--- src/rtl/csr_file_if.sv ---
// CSR read/write bus between the pipeline (execute reads, commit writes) and the CSR file.
// Read channel has no backpressure; write channel is a request/response handshake.
interface csr_file_if;
  logic [11:0] araddr;
  logic        arvalid;
  logic [31:0] rdata;
  logic [1:0]  rresp;
  logic        rvalid;
  logic [11:0] waddr;
  logic [31:0] wdata;
  logic        wvalid;
  logic        wready;
  logic [2:0]  bresp;
  logic        bvalid;
  logic        bready;

  modport master (
    output araddr, arvalid, waddr, wdata, wvalid, bready,
    input  rdata, rresp, rvalid, wready, bresp, bvalid
  );

  modport slave (
    input  araddr, arvalid, waddr, wdata, wvalid, bready,
    output rdata, rresp, rvalid, wready, bresp, bvalid
  );
endinterface

--- src/rtl/csr_file.sv ---
// Machine-mode CSR file: csrbus read/write responder, trap state capture (mepc/mcause/mtval)
// and the 64-bit mcycle/minstret counters.
module csr_file #(
  parameter logic [31:0] MTVEC_RESET = 32'h0000_0000,
  parameter logic [31:0] MISA_VALUE  = 32'h4000_0100,
  parameter logic [31:0] HART_ID     = 32'd0
) (
  input  logic         clk,
  input  logic         reset,
  csr_file_if.slave    csrbus,
  input  logic         instret_inc,
  input  logic         exception_valid_in,
  input  logic [31:0]  exception_mepc_in,
  input  logic [31:0]  exception_mcause_in,
  input  logic [31:0]  exception_mtval_in,
  output logic [29:0]  exception_mtvec_base_out,
  output logic [31:0]  exception_mepc_out
);

  typedef enum logic {W_IDLE, W_RESP} w_state_e;

  w_state_e    w_state_q, w_state_d;
  logic        rvalid_q, rvalid_d;
  logic [31:0] rdata_q, rdata_d;
  logic [1:0]  rresp_q, rresp_d;
  logic [2:0]  bresp_q, bresp_d;
  logic        mie_q, mie_d, mpie_q, mpie_d;
  logic [29:0] mtvec_q, mtvec_d;
  logic [29:0] mepc_q, mepc_d;
  logic [31:0] mscratch_q, mscratch_d;
  logic [31:0] mcause_q, mcause_d;
  logic [31:0] mtval_q, mtval_d;
  logic [63:0] mcycle_q, mcycle_d;
  logic [63:0] minstret_q, minstret_d;

  logic [31:0] mstatus_view;
  logic [31:0] rd_val;
  logic        rd_ok;
  logic        wr_accept, wr_okay, wr_en;

  // MPP is hardwired to machine mode; only MIE and MPIE are stored.
  assign mstatus_view = {19'b0, 2'b11, 3'b0, mpie_q, 3'b0, mie_q, 3'b0};

  // NOTE: every signal assigned in always_comb gets a default first, so no latch is inferred.
  always_comb begin
    rd_val = 32'h0;
    rd_ok  = 1'b1;
    case (csrbus.araddr)
      12'h300:          rd_val = mstatus_view;
      12'h301:          rd_val = MISA_VALUE;
      12'h305:          rd_val = {mtvec_q, 2'b00};
      12'h340:          rd_val = mscratch_q;
      12'h341:          rd_val = {mepc_q, 2'b00};
      12'h342:          rd_val = mcause_q;
      12'h343:          rd_val = mtval_q;
      12'hB00, 12'hC00: rd_val = mcycle_q[31:0];
      12'hB80, 12'hC80: rd_val = mcycle_q[63:32];
      12'hB02, 12'hC02: rd_val = minstret_q[31:0];
      12'hB82, 12'hC82: rd_val = minstret_q[63:32];
      12'hF11, 12'hF12, 12'hF13: rd_val = 32'h0;
      12'hF14:          rd_val = HART_ID;
      default:          rd_ok  = 1'b0;
    endcase
  end

  always_comb begin
    rvalid_d = csrbus.arvalid;
    rdata_d  = rdata_q;
    rresp_d  = rresp_q;
    if (csrbus.arvalid) begin
      rdata_d = rd_ok ? rd_val : 32'h0;
      rresp_d = rd_ok ? 2'b00 : 2'b10;
    end
  end

  // Only these addresses accept writes; everything in 0xCxx-0xFxx is read-only.
  always_comb begin
    case (csrbus.waddr)
      12'h300, 12'h301, 12'h305, 12'h340, 12'h341, 12'h342, 12'h343,
      12'hB00, 12'hB80, 12'hB02, 12'hB82: wr_okay = 1'b1;
      default:                            wr_okay = 1'b0;
    endcase
  end

  assign wr_accept = (w_state_q == W_IDLE) && csrbus.wvalid;
  assign wr_en     = wr_accept && wr_okay;
  assign bresp_d   = wr_accept ? (wr_okay ? 3'b000 : 3'b010) : bresp_q;

  // Write FSM: next-state logic.
  always_comb begin
    w_state_d = w_state_q;
    case (w_state_q)
      W_IDLE:  if (csrbus.wvalid) w_state_d = W_RESP;
      W_RESP:  if (csrbus.bready) w_state_d = W_IDLE;
      default: w_state_d = W_IDLE;
    endcase
  end

  // Write FSM: outputs.
  always_comb begin
    csrbus.wready = (w_state_q == W_IDLE);
    csrbus.bvalid = (w_state_q == W_RESP);
  end

  always_comb begin
    mie_d      = mie_q;
    mpie_d     = mpie_q;
    mtvec_d    = mtvec_q;
    mscratch_d = mscratch_q;
    mepc_d     = mepc_q;
    mcause_d   = mcause_q;
    mtval_d    = mtval_q;
    mcycle_d   = mcycle_q + 64'd1;
    minstret_d = minstret_q + {63'b0, instret_inc};
    if (wr_en) begin
      case (csrbus.waddr)
        12'h300: begin
          mie_d  = csrbus.wdata[3];
          mpie_d = csrbus.wdata[7];
        end
        12'h305: mtvec_d    = csrbus.wdata[31:2];
        12'h340: mscratch_d = csrbus.wdata;
        12'h341: mepc_d     = csrbus.wdata[31:2];
        12'h342: mcause_d   = csrbus.wdata;
        12'h343: mtval_d    = csrbus.wdata;
        // A written half takes the bus value; the carry between halves is dropped that cycle.
        12'hB00: mcycle_d   = {mcycle_q[63:32], csrbus.wdata};
        12'hB80: mcycle_d   = {csrbus.wdata, mcycle_q[31:0] + 32'd1};
        12'hB02: minstret_d = {minstret_q[63:32], csrbus.wdata};
        12'hB82: minstret_d = {csrbus.wdata, minstret_q[31:0] + {31'b0, instret_inc}};
        default: ;
      endcase
    end
    // Trap capture is applied last so it overrides a same-cycle write to the trap CSRs.
    if (exception_valid_in) begin
      mepc_d   = exception_mepc_in[31:2];
      mcause_d = exception_mcause_in;
      mtval_d  = exception_mtval_in;
      mpie_d   = mie_q;
      mie_d    = 1'b0;
    end
  end

  // NOTE: sequential state uses non-blocking assignments so every flop samples pre-edge values.
  always_ff @(posedge clk) begin
    if (reset) begin
      w_state_q  <= W_IDLE;
      rvalid_q   <= 1'b0;
      rdata_q    <= 32'h0;
      rresp_q    <= 2'b00;
      bresp_q    <= 3'b000;
      mie_q      <= 1'b0;
      mpie_q     <= 1'b0;
      mtvec_q    <= MTVEC_RESET[31:2];
      mscratch_q <= 32'h0;
      mepc_q     <= 30'h0;
      mcause_q   <= 32'h0;
      mtval_q    <= 32'h0;
      mcycle_q   <= 64'h0;
      minstret_q <= 64'h0;
    end else begin
      w_state_q  <= w_state_d;
      rvalid_q   <= rvalid_d;
      rdata_q    <= rdata_d;
      rresp_q    <= rresp_d;
      bresp_q    <= bresp_d;
      mie_q      <= mie_d;
      mpie_q     <= mpie_d;
      mtvec_q    <= mtvec_d;
      mscratch_q <= mscratch_d;
      mepc_q     <= mepc_d;
      mcause_q   <= mcause_d;
      mtval_q    <= mtval_d;
      mcycle_q   <= mcycle_d;
      minstret_q <= minstret_d;
    end
  end

  assign csrbus.rvalid = rvalid_q;
  assign csrbus.rdata  = rdata_q;
  assign csrbus.rresp  = rresp_q;
  assign csrbus.bresp  = bresp_q;

  assign exception_mtvec_base_out = mtvec_q;
  assign exception_mepc_out       = {mepc_q, 2'b00};

endmodule

--- src/flat_wrapper.sv ---
// flat-port wrapper written by rule: the top's interface ports become plain ports
module csr_file_flat 
#(
  parameter logic [31:0] MTVEC_RESET = 32'h0000_0000,
  parameter logic [31:0] MISA_VALUE  = 32'h4000_0100,
  parameter logic [31:0] HART_ID     = 32'd0
)
  (clk, reset, instret_inc, exception_valid_in, exception_mepc_in, exception_mcause_in, exception_mtval_in, exception_mtvec_base_out, exception_mepc_out, csrbus_araddr, csrbus_arvalid, csrbus_waddr, csrbus_wdata, csrbus_wvalid, csrbus_bready, csrbus_rdata, csrbus_rresp, csrbus_rvalid, csrbus_wready, csrbus_bresp, csrbus_bvalid);
  csr_file_if csrbus_i ();
  input  logic clk;
  input  logic reset;
  input  logic instret_inc;
  input  logic exception_valid_in;
  input  logic [31:0] exception_mepc_in;
  input  logic [31:0] exception_mcause_in;
  input  logic [31:0] exception_mtval_in;
  output logic [29:0] exception_mtvec_base_out;
  output logic [31:0] exception_mepc_out;
  input wire logic [$bits(csrbus_i.araddr)-1:0] csrbus_araddr;
  input wire logic [$bits(csrbus_i.arvalid)-1:0] csrbus_arvalid;
  input wire logic [$bits(csrbus_i.waddr)-1:0] csrbus_waddr;
  input wire logic [$bits(csrbus_i.wdata)-1:0] csrbus_wdata;
  input wire logic [$bits(csrbus_i.wvalid)-1:0] csrbus_wvalid;
  input wire logic [$bits(csrbus_i.bready)-1:0] csrbus_bready;
  output wire logic [$bits(csrbus_i.rdata)-1:0] csrbus_rdata;
  output wire logic [$bits(csrbus_i.rresp)-1:0] csrbus_rresp;
  output wire logic [$bits(csrbus_i.rvalid)-1:0] csrbus_rvalid;
  output wire logic [$bits(csrbus_i.wready)-1:0] csrbus_wready;
  output wire logic [$bits(csrbus_i.bresp)-1:0] csrbus_bresp;
  output wire logic [$bits(csrbus_i.bvalid)-1:0] csrbus_bvalid;
  assign csrbus_i.araddr = csrbus_araddr;
  assign csrbus_i.arvalid = csrbus_arvalid;
  assign csrbus_i.waddr = csrbus_waddr;
  assign csrbus_i.wdata = csrbus_wdata;
  assign csrbus_i.wvalid = csrbus_wvalid;
  assign csrbus_i.bready = csrbus_bready;
  assign csrbus_rdata = csrbus_i.rdata;
  assign csrbus_rresp = csrbus_i.rresp;
  assign csrbus_rvalid = csrbus_i.rvalid;
  assign csrbus_wready = csrbus_i.wready;
  assign csrbus_bresp = csrbus_i.bresp;
  assign csrbus_bvalid = csrbus_i.bvalid;
  csr_file #(.MTVEC_RESET(MTVEC_RESET), .MISA_VALUE(MISA_VALUE), .HART_ID(HART_ID)) u_core (.clk(clk), .reset(reset), .csrbus(csrbus_i), .instret_inc(instret_inc), .exception_valid_in(exception_valid_in), .exception_mepc_in(exception_mepc_in), .exception_mcause_in(exception_mcause_in), .exception_mtval_in(exception_mtval_in), .exception_mtvec_base_out(exception_mtvec_base_out), .exception_mepc_out(exception_mepc_out));
endmodule
--- config.mk ---
export PLATFORM = ihp-sg13g2
export DESIGN_NAME = csr_file_flat
export DESIGN_NICKNAME = d
export VERILOG_FILES = /design/src/rtl/csr_file_if.sv /design/src/rtl/csr_file.sv /design/src/flat_wrapper.sv
export SDC_FILE = /design/constraint.sdc
export NUM_CORES = 1
export LEC_CHECK = 0
export BUFFER_PORTS_ARGS = -buffer_cell sg13g2_buf_4
export CORE_MARGIN = 30
export CORE_UTILIZATION = 30
export DETAILED_ROUTE_END_ITERATION = 10
export HOLD_SLACK_MARGIN = 0.15
export PLACE_DENSITY_LB_ADDON = 0.3
export SKIP_CTS_REPAIR_TIMING = 1
export SYNTH_ARGS = -nofsm -noshare
export SYNTH_HDL_FRONTEND = slang
export SYNTH_SLANG_ARGS = --single-unit
--- constraint.sdc ---
create_clock -name clk -period 2 [get_ports clk]
set_clock_uncertainty 0.05 [all_clocks]
set_input_delay 0.2 -clock clk [delete_from_list [all_inputs] [get_ports clk]]
set_output_delay 0.2 -clock clk [all_outputs]
set_load 0.01 [all_outputs]
# Word level (Yosys, flattened, before mapping)
# Cells that the tools add are included.
[word_totals] romBits=0 in_bits=159 out_inout_bits=102 register_bits=325 mem_bits_rw=0 latchBits=0 mem_count=0 wordCells=99
[op_classes] div=0 n_reduce_logical=21 shift=0 eq_ne=32 n_mux=25 mul=0 n_lt_le_gt_ge=0 bitwise=1 addsub=4
[ops] op="case mux 32 bit (11 select lines)" count=1
[ops] op="case mux 64 bit (2 select lines)" count=2
[ops] op="2-to-1 mux 32 bit" count=7
[ops] op="equality test 12 bit (second input constant)" count=16
[ops] op="equality test 12 x 10 -> 1 bit (second input constant)" count=14
[ops] op="2-to-1 mux 64 bit" count=2
[ops] op="2-to-1 mux 30 bit" count=3
[ops] op="adder 64 x 1 -> 64 bit" count=1
[ops] op="adder 64 x 1 -> 64 bit (second input constant)" count=1
[ops] op="adder 32 x 1 -> 32 bit" count=1
[ops] op="adder 32 x 1 -> 32 bit (second input constant)" count=1
[ops] op="OR reduction 19 bit" count=1
[ops] op="AND reduction 2 bit" count=7
[ops] op="OR reduction 11 bit" count=1
[ops] op="nonzero test 2 bit" count=5
[ops] op="OR reduction 2 bit" count=5
[ops] op="2-to-1 mux 1 bit" count=7
[ops] op="2-to-1 mux 2 bit" count=2
[ops] op="inequality test 2 bit (second input constant)" count=2
[ops] op="logical AND 1 bit" count=2
[ops] op="case mux 1 bit (2 select lines)" count=1
[ops] op="inverter 1 bit" count=1

# Longest topological paths before layout
# Gate-level depths: netlist of run 1.
[logic_depth] depth_word=6 depth_mapped=11 mapped_depth_nobuf=6

# Worst setup path before layout of run 1
# No wires, ideal clock.
[synth_timing] path_type="register to register" startpoint="register u_core.minstret_q[16]" endpoint="register u_core.minstret_q[42]" slack_ps=372 path_buffers=4 stages_incl_launch_ff=11 arrival_time_ps=1451 setup_ps=126 required_time_ps=1824 period_less_slack_ps=1628 path_cell_list="dfrbpq_1 > buf_4 > nand4_1 > buf_4 > or4_1 > buf_4 > nor4_2 > buf_8 > nand4_1 > mux2_1 > a21oi_2"
[synth_between] elab_chain_cells=3
[synth_lines] item="start: declaration" line="csr_file.sv:34" source="logic [63:0] minstret_q, minstret_d;"
[synth_lines] item="start signal: assignment" line="csr_file.sv:175" source="minstret_q <= minstret_d;"
[synth_lines] item="adder 64 x 1 -> 64 bit *" line="csr_file.sv:114" source="minstret_d = minstret_q + {63'b0, instret_inc};"
[synth_lines] item="case mux 64 bit (2 select lines)" line="csr_file.sv:116" source="case (csrbus.waddr)"
[synth_lines] item="2-to-1 mux 64 bit *" line="csr_file.sv:115" source="if (wr_en) begin"
# Every way passes the cells marked *; elsewhere a longest branch is shown, timed or not.
# A chain may end at the register's enable or synchronous reset.

# Worst setup path in the final report of run 1
[layout_timing] startpoint="input instret_inc" endpoint="register u_core.minstret_q[59]"
[layout_between] elab_chain_cells=3
[layout_lines] item="start: declaration" line="flat_wrapper.sv:12" source="input logic instret_inc;"
[layout_lines] item="adder 64 x 1 -> 64 bit *" line="csr_file.sv:114"
[layout_lines] item="case mux 64 bit (2 select lines)" line="csr_file.sv:116"
[layout_lines] item="2-to-1 mux 64 bit *" line="csr_file.sv:115"
# Marks and branches as above.

==> results of run 1 <==
[power groups by stage]
stage,sequential (W),clock (W),combinational (W)
after global routing,0.00900,0.00663,0.00129
after floorplan,0.00904,0,0.000516
after detailed placement,0.00906,0,0.000994
after global placement,0.00906,0,0.000993
final,0.00899,0.00637,0.00117
after CTS,0.00899,0.00638,0.00100
[final timing paths]
| path | start | end | slack (ps) |
|---|---|---|---|
| min reg2reg | u_core.mscratch_q[1]$_SDFFE_PP0P_ | u_core.mscratch_q[1]$_SDFFE_PP0P_ | 240 |
| max | instret_inc | u_core.minstret_q[59]$_SDFFE_PP0P_ | 90 |
| max reg2reg | u_core.minstret_q[14]$_SDFF_PP0_ | u_core.minstret_q[59]$_SDFFE_PP0P_ | 200 |
| min | csrbus_araddr[3] | u_core.csrbus.rresp[1]$_SDFFE_PP0P_ | 200 |
[state kept, by name, indices dropped and copies added, names as in the netlist, 30 cells and up]
signal                           count
u_core.csrbus.rdata                 32
u_core.exception_mtvec_base_out     30
u_core.mcause_q                     32
u_core.mcycle_q                     64
u_core.mepc_q                       30
u_core.minstret_q                   64
u_core.mscratch_q                   32
u_core.mtval_q                      32
[cell type report]
type	count	area (sq um)	area share, %
clock buffers	58	2630	5.46
flip-flops and latches	322	15800	32.7
tie cells	327	2370	4.92
repair buffers	775	9230	19.1
multi-input cells	1775	18000	37.3
inverters	41	223	0.463
[stage by stage]
| step | hold WS (ps) | setup slack, ps | cells | area [sq um] |
|---|---|---|---|---|
| floorplan | 223 | 372 | 2838 | 39800 |
| global placement | 235 | 118 | 3108 | 43400 |
| detailed placement | 238 | 119 | 3109 | 43400 |
| CTS | -28.4 | 201 | 3167 | 46100 |
| global route | 160 | 35.8 | 3298 | 48200 |
| finish | 198 | 90.3 | 3298 | 48200 |
[per-layer routing]
layer | vias up | wire, um | global-route usage, %
Metal1 | 10200 | - | -
Metal4 | 6 | 2990 | 0.112
Metal5 | - | 63 | 0
Metal2 | 9335 | 58700 | 19.9
Metal3 | 433 | 51800 | 13.8
[worst max-delay path, cell delays in order]
cell	delay (ps)
dlygate4sd3_1	360
buf_4	110
and4_1	240
nand4_1	100
buf_1	170
or3_1	260
buf_1	130
nor4_1	220
o21ai_1	90
a221oi_1	120
[cells in the mapped netlist]
cell	instances
nor2_1	241
inv_1	41
tielo	1
a21o_1	11
nor2b_1	43
and4_2	6
or2_2	1
and2_1	61
nand3b_1	9
a221oi_1	84
nand2_1	264
nor2_2	1
or4_1	6
mux2_1	117
nor3_1	116
or3_1	7
and4_1	52
mux4_1	1
nor4_1	41
buf_2	77
a21oi_2	1
nand4_1	49
a22oi_1	65
xnor2_1	40
a21oi_1	171
nor3_2	3
buf_8	24
mux2_2	1
xor2_1	21
nand3_1	60
dfrbpq_1	322
nand2b_1	87
or2_1	18
o21ai_1	175
tiehi	1
and3_1	18
buf_16	1
buf_1	253
buf_4	18
nor4_2	5
[cells by family (layout without fill, tap and decap cells)]
group,after synthesis,after routing
AND/OR/NAND/NOR,1088,1088
buffers and inverters,414,874
other,2,327
AO/OA/AOI/OAI,507,507
flip-flops,322,322
multiplexers,119,119
XOR/XNOR,61,61
==> results.json, run 1 <==
{
  "drt_iter0_markers": 1132,
  "vias_per_cell": 6.05,
  "gp_congestion": 0.527,
  "fin_util_pct": 38.9,
  "taps": 0,
  "hold_viol": 0,
  "io_pins": 261,
  "p_seq_share_pct": 54.4,
  "vdd_drop_max_v": 0.0291,
  "clkSinkCount": 322,
  "clkPwrFrac_pct": 38.5,
  "yosysSeqAreaShare_pct": 42.2,
  "internal_power_w": 0.0137,
  "dr_total_vias": 20000,
  "grt_max_degree": 9,
  "drv_fanout": 0,
  "cts_max_path_buffers": 3,
  "power.share.combinational_pct": 7.1,
  "synth-compound-area-share_pct": 14.0,
  "setup_tns_ps": 0,
  "maxCapViolCount": 0,
  "cts-root-buf": "buf_16",
  "start_kind": "input port",
  "wl_um": 114000,
  "rsz0062_at_grt": "no",
  "ys_types": 40,
  "hp-class": "input port to flop",
  "fin_crit_ps": 1910,
  "worstHoldPathCells": 5,
  "synth_top_cell_area_share_pct": 42.2,
  "cp.required_ps": 2100,
  "status": "completed",
  "end_kind": "flop",
  "antenna_found_initial": 0,
  "layout_common_cells": "322 x dfrbpq_1, 322 x tiehi, 315 x buf_1, 273 x buf_4, 264 x nand2_1",
  "total_leakage_power_nw": 5020,
  "wl_per_cell_um": 34.4,
  "netlist_top_cells_area": "dfrbpq_1 42%, mux2_1 5.7%, nand2_1 5.1%, buf_1 4.9%, nor2_1 4.7%",
  "diodes": 0,
  "die_area_sq_mm": 0.171,
  "yosys.area_share.simple_pct": 25.9,
  "power_switching_w": 0.00282,
  "clock.fmax_mhz": 524,
  "avgSynthCellArea_sq_um": 14.9,
  "grt.total_usage_pct": 8.32,
  "die_w_um": 413,
  "grt_pass1_vias": 19600,
  "drcViolationCount": 0,
  "power_density_mw_per_mm2": 343,
  "dp_hpwl_um": 92200,
  "areaGrowthSynthToFinish_pct": 28.9,
  "drive_above_1_share_pct": 12.3,
  "tightest_slew_ps": 402,
  "core_sq_mm": 0.124,
  "numCtsBuffers": 50,
  "numPortBuffers": 253,
  "dr.pass1.iters": 5,
  "die-height_um": 413,
  "synth_area_sq_mm": 0.0374,
  "max_slew_margin_pct": 84.0,
  "arrival_ps": 2010,
  "p_total_w": 0.0165,
  "start_util_pct": 30.2,
  "yosysTopAreaCell": "dfrbpq_1",
  "yosys_warnings": 1,
  "synth_comb_area_leader": "simple AND/OR/NAND/NOR gates",
  "final_nets": 3451,
  "synth.area.mux_share_pct": 5.83,
  "setup_viol": 0,
  "slew_viol_final": 0,
  "clkLatencyLatePin_ps": 290,
  "core.rowCount": 93,
  "grt-ovfl-total": 0,
  "path_clk_slew_ps": 30,
  "grt_pass1_wl_um": 160000,
  "detail-route-antenna-nets": 0,
  "htree_levels": 3,
  "synth_cells": 2513,
  "n_fill_cell": 7845,
  "path_class": "input port to flop",
  "tritoncts": "built",
  "synth_xor_area_share_pct": 2.37,
  "crit_fanout": 5,
  "r2r_cells": 7,
  "swShare_pct": 17.1,
  "ys_ff_latch": 322,
  "fin_crit_sh_pct": 95.5
}
No activity file was read; power rests on OpenSTA's default activity.
==> inputs of run 2 (changes only) <==
- PLACE_DENSITY_LB_ADDON: 0.3 -> 0.2
==> run 2 against run 1 <==
Against the previous run:
- clock-buffer cell count is the same
- first-iteration DRC count increased by 23%
- critical endpoint is now u_core.minstret_q[60]$_SDFFE_PP0P_
- sequential share of layout area rose by 0.28 points
- global-route usage rose by 0.15 points
- cell area down 0.85%
==> results.json, run 2 (synthesis results as in run 1) <==
{
  "n_fill_cell": 7924,
  "start_util_pct": 30.2,
  "core.rowCount": 93,
  "layout_common_cells": "322 x dfrbpq_1, 322 x tiehi, 282 x buf_1, 264 x nand2_1, 262 x buf_4",
  "die_area_sq_mm": 0.171,
  "arrival_ps": 1990,
  "clkLatencyLatePin_ps": 290,
  "fin_crit_ps": 1890,
  "antenna_found_initial": 0,
  "whs_ps": 189,
  "fin_cells": 3259,
  "setup_viol": 0,
  "cts-root-buf": "buf_16",
  "wl_metal2_um": 58200,
  "io_pins": 261,
  "critPathTopFamily": "simple AND/OR/NAND/NOR gates",
  "clkSinkCount": 322,
  "max_slew_margin_pct": 83.1,
  "hp-class": "input port to flop",
  "dp_hpwl_um": 93800,
  "final_nets": 3412,
  "setup_tns_ps": 0,
  "detail-route-antenna-nets": 0,
  "reg.largest.list": "u_core.mcycle_q: 64 flops, u_core.minstret_q: 64 flops",
  "tritoncts": "built",
  "drv_fanout": 0,
  "path_class": "flop to flop",
  "total_leakage_power_nw": 5030,
  "hold_viol": 0,
  "drcViolationCount": 0,
  "fin_crit_sh_pct": 94.3,
  "diodes": 0,
  "start_kind": "flop",
  "taps": 0,
  "wl_um": 115000,
  "vdd_drop_max_v": 0.0107,
  "numCtsBuffers": 50,
  "tightest_slew_ps": 424,
  "path_cells": "and4_1 -> nand4_1 -> buf_1 -> or3_1 -> nor4_1 -> mux2_1 -> a21oi_1",
  "status": "completed",
  "dr_total_vias": 19800,
  "wl_metal3_um": 52300,
  "path_clk_slew_ps": 30,
  "slew_viol_final": 0,
  "grt_max_degree": 9,
  "path_buf_inv": 1,
  "maxCapViolCount": 0,
  "die-height_um": 413,
  "grt-ovfl-total": 0,
  "grt.total_usage_pct": 8.47,
  "grt_pass1_vias": 19800,
  "areaGrowthSynthToFinish_pct": 27.8,
  "power_density_mw_per_mm2": 346,
  "cp.required_ps": 2110,
  "numPortBuffers": 253,
  "vias_per_cell": 6.08,
  "placedCellCount": 3070,
  "dr.pass1.iters": 7,
  "grt_pass1_wl_um": 163000,
  "drt_iter0_markers": 1396,
  "wl_per_cell_um": 35.2,
  "end_kind": "flop",
  "rsz0062_at_grt": "no",
  "slowest_stage": "or3_1",
  "wl_metal4_um": 4250,
  "max_stage_delay_ps": 290,
  "gp_congestion": 0.533,
  "clock.fmax_mhz": 530,
  "cts_max_path_buffers": 3,
  "crit_fanout": 7,
  "htree_levels": 3,
  "core_sq_mm": 0.124,
  "drive_above_1_share_pct": 12.2,
  "die_w_um": 413
}
run 2: cell types whose count changed in the layout (fill, tap and decap cells not counted):
cell   before  now
buf_1     315  282
buf_2      33   42
buf_4     273  262
buf_8      23   19
run 2: metrics by stage:
stage                     cell area [sq um]  setup slack (ps)  total power (W)  util (%)
after global routing                  47800              2.40           0.0170      38.5
after floorplan                       39800               372          0.00955         -
after global placement                43000              39.4           0.0100      34.7
after CTS                             45700               139           0.0164      36.8
final                                 47800               114           0.0165      38.5
after detailed placement              43000              24.7           0.0101      34.7
run 2: worst paths after layout:
| path | depth (start not counted) | start | end | slack [ps] |
|---|---|---|---|---|
| worst min-delay path | 5 | instret_inc | u_core.minstret_q[1]$_SDFF_PP0_ | 190 |
| worst max-delay path | 7 | u_core.minstret_q[1]$_SDFF_PP0_ | u_core.minstret_q[60]$_SDFFE_PP0P_ | 110 |
| worst max register to register | 7 | u_core.minstret_q[1]$_SDFF_PP0_ | u_core.minstret_q[60]$_SDFFE_PP0P_ | 110 |
| worst min register to register | 2 | u_core.mscratch_q[21]$_SDFFE_PP0P_ | u_core.mscratch_q[21]$_SDFFE_PP0P_ | 250 |
run 2: tightest hold or removal path: stages:
cell and delay (ps):
buf_4 70, nand2_1 50, xnor2_1 60, nor2_1 70, nor3_1 40
run 2: area by class of cell:
cell class                      count  area, sq um  share of cell area, %
Timing Repair Buffer              736         8820                   18.4
Sequential cell                   322        15800                   33.0
Inverter                           41          223                  0.467
Clock buffer                       58         2630                   5.50
Multi-Input combinational cell   1775        18000                   37.6
Tie cell                          327         2370                   4.97
run 2: where the power goes:
| part | total (W) | internal (W) | switching, W |
|---|---|---|---|
| Combinational | 0.00115 | 0.000578 | 0.000575 |
| Sequential | 0.00899 | 0.00891 | 0.0000840 |
| Clock | 0.00638 | 0.00421 | 0.00216 |
| Total | 0.0165 | 0.0137 | 0.00282 |
run 2: layer usage:
layer   global-route usage (%)  vias to the layer above  share of wire [%]
Metal2                    20.1                     9169                 51
Metal3                    14.0                      548                 46
Metal1                       -                    10100                  -
Metal4                   0.376                        6                3.7
Metal5                       0                        -              0.022
==> inputs of run 3 (changes only) <==
- ABC_AREA: default -> 1
==> run 3 against run 2 <==
Against the previous run:
- sequential share of layout area shrank 0.058 points
- the flow now finishes with violations (setup timing)
- sequential power is essentially flat
- first-iteration DRC count shrank 4.8%
- critical path depth grew 18
- cell area grew 0.17%
==> results.json, run 3 <==
{
  "status": "complete, but fails checks",
  "violations": "setup timing",
  "synth_top_cell_area_share_pct": 46.2,
  "swShare_pct": 17.1,
  "internal_power_w": 0.0136,
  "drv_fanout": 0,
  "wl_per_cell_um": 35.2,
  "setup_viol": 83,
  "drt_iter0_markers": 1329,
  "cts-root-buf": "buf_16",
  "synth_area_sq_mm": 0.0341,
  "core.rowCount": 89,
  "whs_ps": 172,
  "grt-ovfl-total": 0,
  "taps": 0,
  "total_leakage_power_nw": 4380,
  "yosysSeqAreaShare_pct": 46.2,
  "gp_congestion": 0.541,
  "start_kind": "flop",
  "yosys_warnings": 1,
  "synth_cells": 2422,
  "fin_ws_ps": -828,
  "numPortBuffers": 253,
  "drcViolationCount": 0,
  "die_area_sq_mm": 0.158,
  "hold_viol": 0,
  "clkPwrFrac_pct": 38.8,
  "fin_crit_ps": 2830,
  "dr_total_vias": 20300,
  "crit_fanout": 4,
  "yosysMostFrequentCell": "a21oi_1",
  "drive_above_1_share_pct": 16.8,
  "path_clk_slew_ps": 30,
  "n_fill_cell": 7085,
  "synthTopCellsByCount": "382 x a21oi_1, 322 x dfrbpq_1, 276 x nand2_1, 268 x buf_1, 230 x o21ai_1",
  "wl_um": 120000,
  "arrival_ps": 2940,
  "clkLatencyLatePin_ps": 290,
  "detail-route-antenna-nets": 0,
  "end_kind": "flop",
  "worstHoldPathCells": 4,
  "avgSynthCellArea_sq_um": 14.1,
  "ys_ff_latch": 322,
  "path_class": "flop to flop",
  "placedCellCount": 3181,
  "grt_pass1_wl_um": 167000,
  "die_w_um": 397,
  "netlist_top_cells_area": "dfrbpq_1 46%, a21oi_1 10%, o21ai_1 6.1%, nand2_1 5.9%, buf_1 5.7%",
  "dr.pass1.iters": 5,
  "hp-class": "input port to flop",
  "tritoncts": "built",
  "power.share.combinational_pct": 6.5,
  "cts_max_path_buffers": 3,
  "core_sq_mm": 0.113,
  "dp_hpwl_um": 99700,
  "grt_pass1_vias": 19700,
  "layout_common_cells": "372 x a21oi_1, 348 x buf_1, 322 x dfrbpq_1, 322 x tiehi, 285 x buf_4",
  "yosysTopAreaCell": "dfrbpq_1",
  "start_util_pct": 30.1,
  "areaGrowthSynthToFinish_pct": 40.3,
  "r2r_cells": 25,
  "grt_max_degree": 9,
  "slew_viol_final": 0,
  "power_density_mw_per_mm2": 343,
  "diodes": 0,
  "pre_cts_slack_ps": -935,
  "p_seq_share_pct": 54.6,
  "final_nets": 3566,
  "fin_cells": 3413,
  "htree_levels": 3,
  "grt.total_usage_pct": 9.53,
  "numCtsBuffers": 50,
  "tightest_slew_ps": 457,
  "reg.largest.list": "u_core.mcycle_q: 64 flops, u_core.minstret_q: 64 flops",
  "vias_per_cell": 5.94,
  "io_pins": 261,
  "die-height_um": 397,
  "clock.fmax_mhz": 354,
  "ys_types": 37,
  "cp.required_ps": 2110,
  "rsz0062_at_grt": "yes",
  "clkSinkCount": 322,
  "antenna_found_initial": 0,
  "vdd_drop_max_v": 0.0147,
  "maxCapViolCount": 0,
  "final_common_cell": "a21oi_1",
  "power_switching_w": 0.00280,
  "ys_dominant_reg_cell": "dfrbpq_1",
  "max_slew_margin_pct": 81.8,
  "fin_crit_sh_pct": 141
}
-- run 3: kinds of logic (layout without fill, tap and decap cells) --
kind of cell | Yosys count | after routing | synth area share (%)
other cells | 2 | 327 | 0.0425
flops | 322 | 322 | 46.2
compound gates | 817 | 817 | 23.5
xor+xnor | 50 | 50 | 2.13
buf+inv | 495 | 1161 | 9.58
simple gates | 736 | 736 | 18.5
-- run 3: path summary, 6_finish.rpt --
| path | slack, ps | to | from |
|---|---|---|---|
| max reg2reg | -830 | u_core.minstret_q[60]$_SDFFE_PP0P_ | u_core.minstret_q[1]$_SDFF_PP0_ |
| min reg2reg | 240 | u_core.mscratch_q[18]$_SDFFE_PP0P_ | u_core.mscratch_q[18]$_SDFFE_PP0P_ |
| min | 170 | u_core.minstret_q[1]$_SDFF_PP0_ | instret_inc |
| max | -830 | u_core.minstret_q[60]$_SDFFE_PP0P_ | u_core.minstret_q[1]$_SDFF_PP0_ |
-- run 3: layout make-up --
type	count	area (sq um)	share of cell area, %
flip-flops and latches	322	15800	32.9
multi-input cells	1603	15400	32.1
repair buffers	888	10500	22.0
clock buffers	58	2630	5.49
tie cells	327	2370	4.96
inverters	215	1200	2.51
-- run 3: power groups by stage --
stage / Combinational (W) / Clock [W] / Sequential [W]
6_report: 0.00107 / 0.00637 / 0.00896
5_1_grt: 0.00118 / 0.00663 / 0.00897
4_1_cts: 0.000898 / 0.00640 / 0.00897
3_5_place_dp: 0.000894 / 0 / 0.00904
3_3_place_gp: 0.000889 / 0 / 0.00904
2_1_floorplan: 0.000394 / 0 / 0.00901
-- run 3: through the flow --
step | setup TNS (ps) | util (%) | instance area, sq um | power, W
2_1_floorplan | -31490 | - | 36600 | 0.00940
3_3_place_gp | -42340 | 37.3 | 42300 | 0.00992
3_5_place_dp | -53080 | 37.3 | 42300 | 0.00993
4_1_cts | -41000 | 39.6 | 44900 | 0.0163
5_1_grt | -57440 | 42.2 | 47900 | 0.0168
6_report | -43170 | 42.2 | 47900 | 0.0164
-- run 3: critical path: stages (launching register included) --
cell and delay (ps):
dfrbpq_1 180, nand3_1 120, nor2_2 80, nand3_1 130, nor2_2 100, nand2_2 70
nor2_2 80, nand4_1 170, buf_2 130, nor4_2 110, buf_2 120, nand4_1 100
buf_2 110, nor2_2 70, nand2_2 90, nor3_2 90, nand3_1 140, nor2_2 90
nand2_2 70, nor2b_2 110, nand3_1 180, inv_2 70, nand3_1 80, nand2_1 60
nand2_2 50, a21oi_1 60
-- run 3: per-layer routing --
layer / up-vias / wire length (um) / global-route usage, % / share of wire [%]
Metal1: 10200 / - / - / -
Metal2: 9419 / 55800 / 21.1 / 46
Metal3: 637 / 59200 / 17.1 / 49
Metal4: 7 / 5080 / 0.208 / 4.2
Metal5: - / 17 / 0 / 0.014
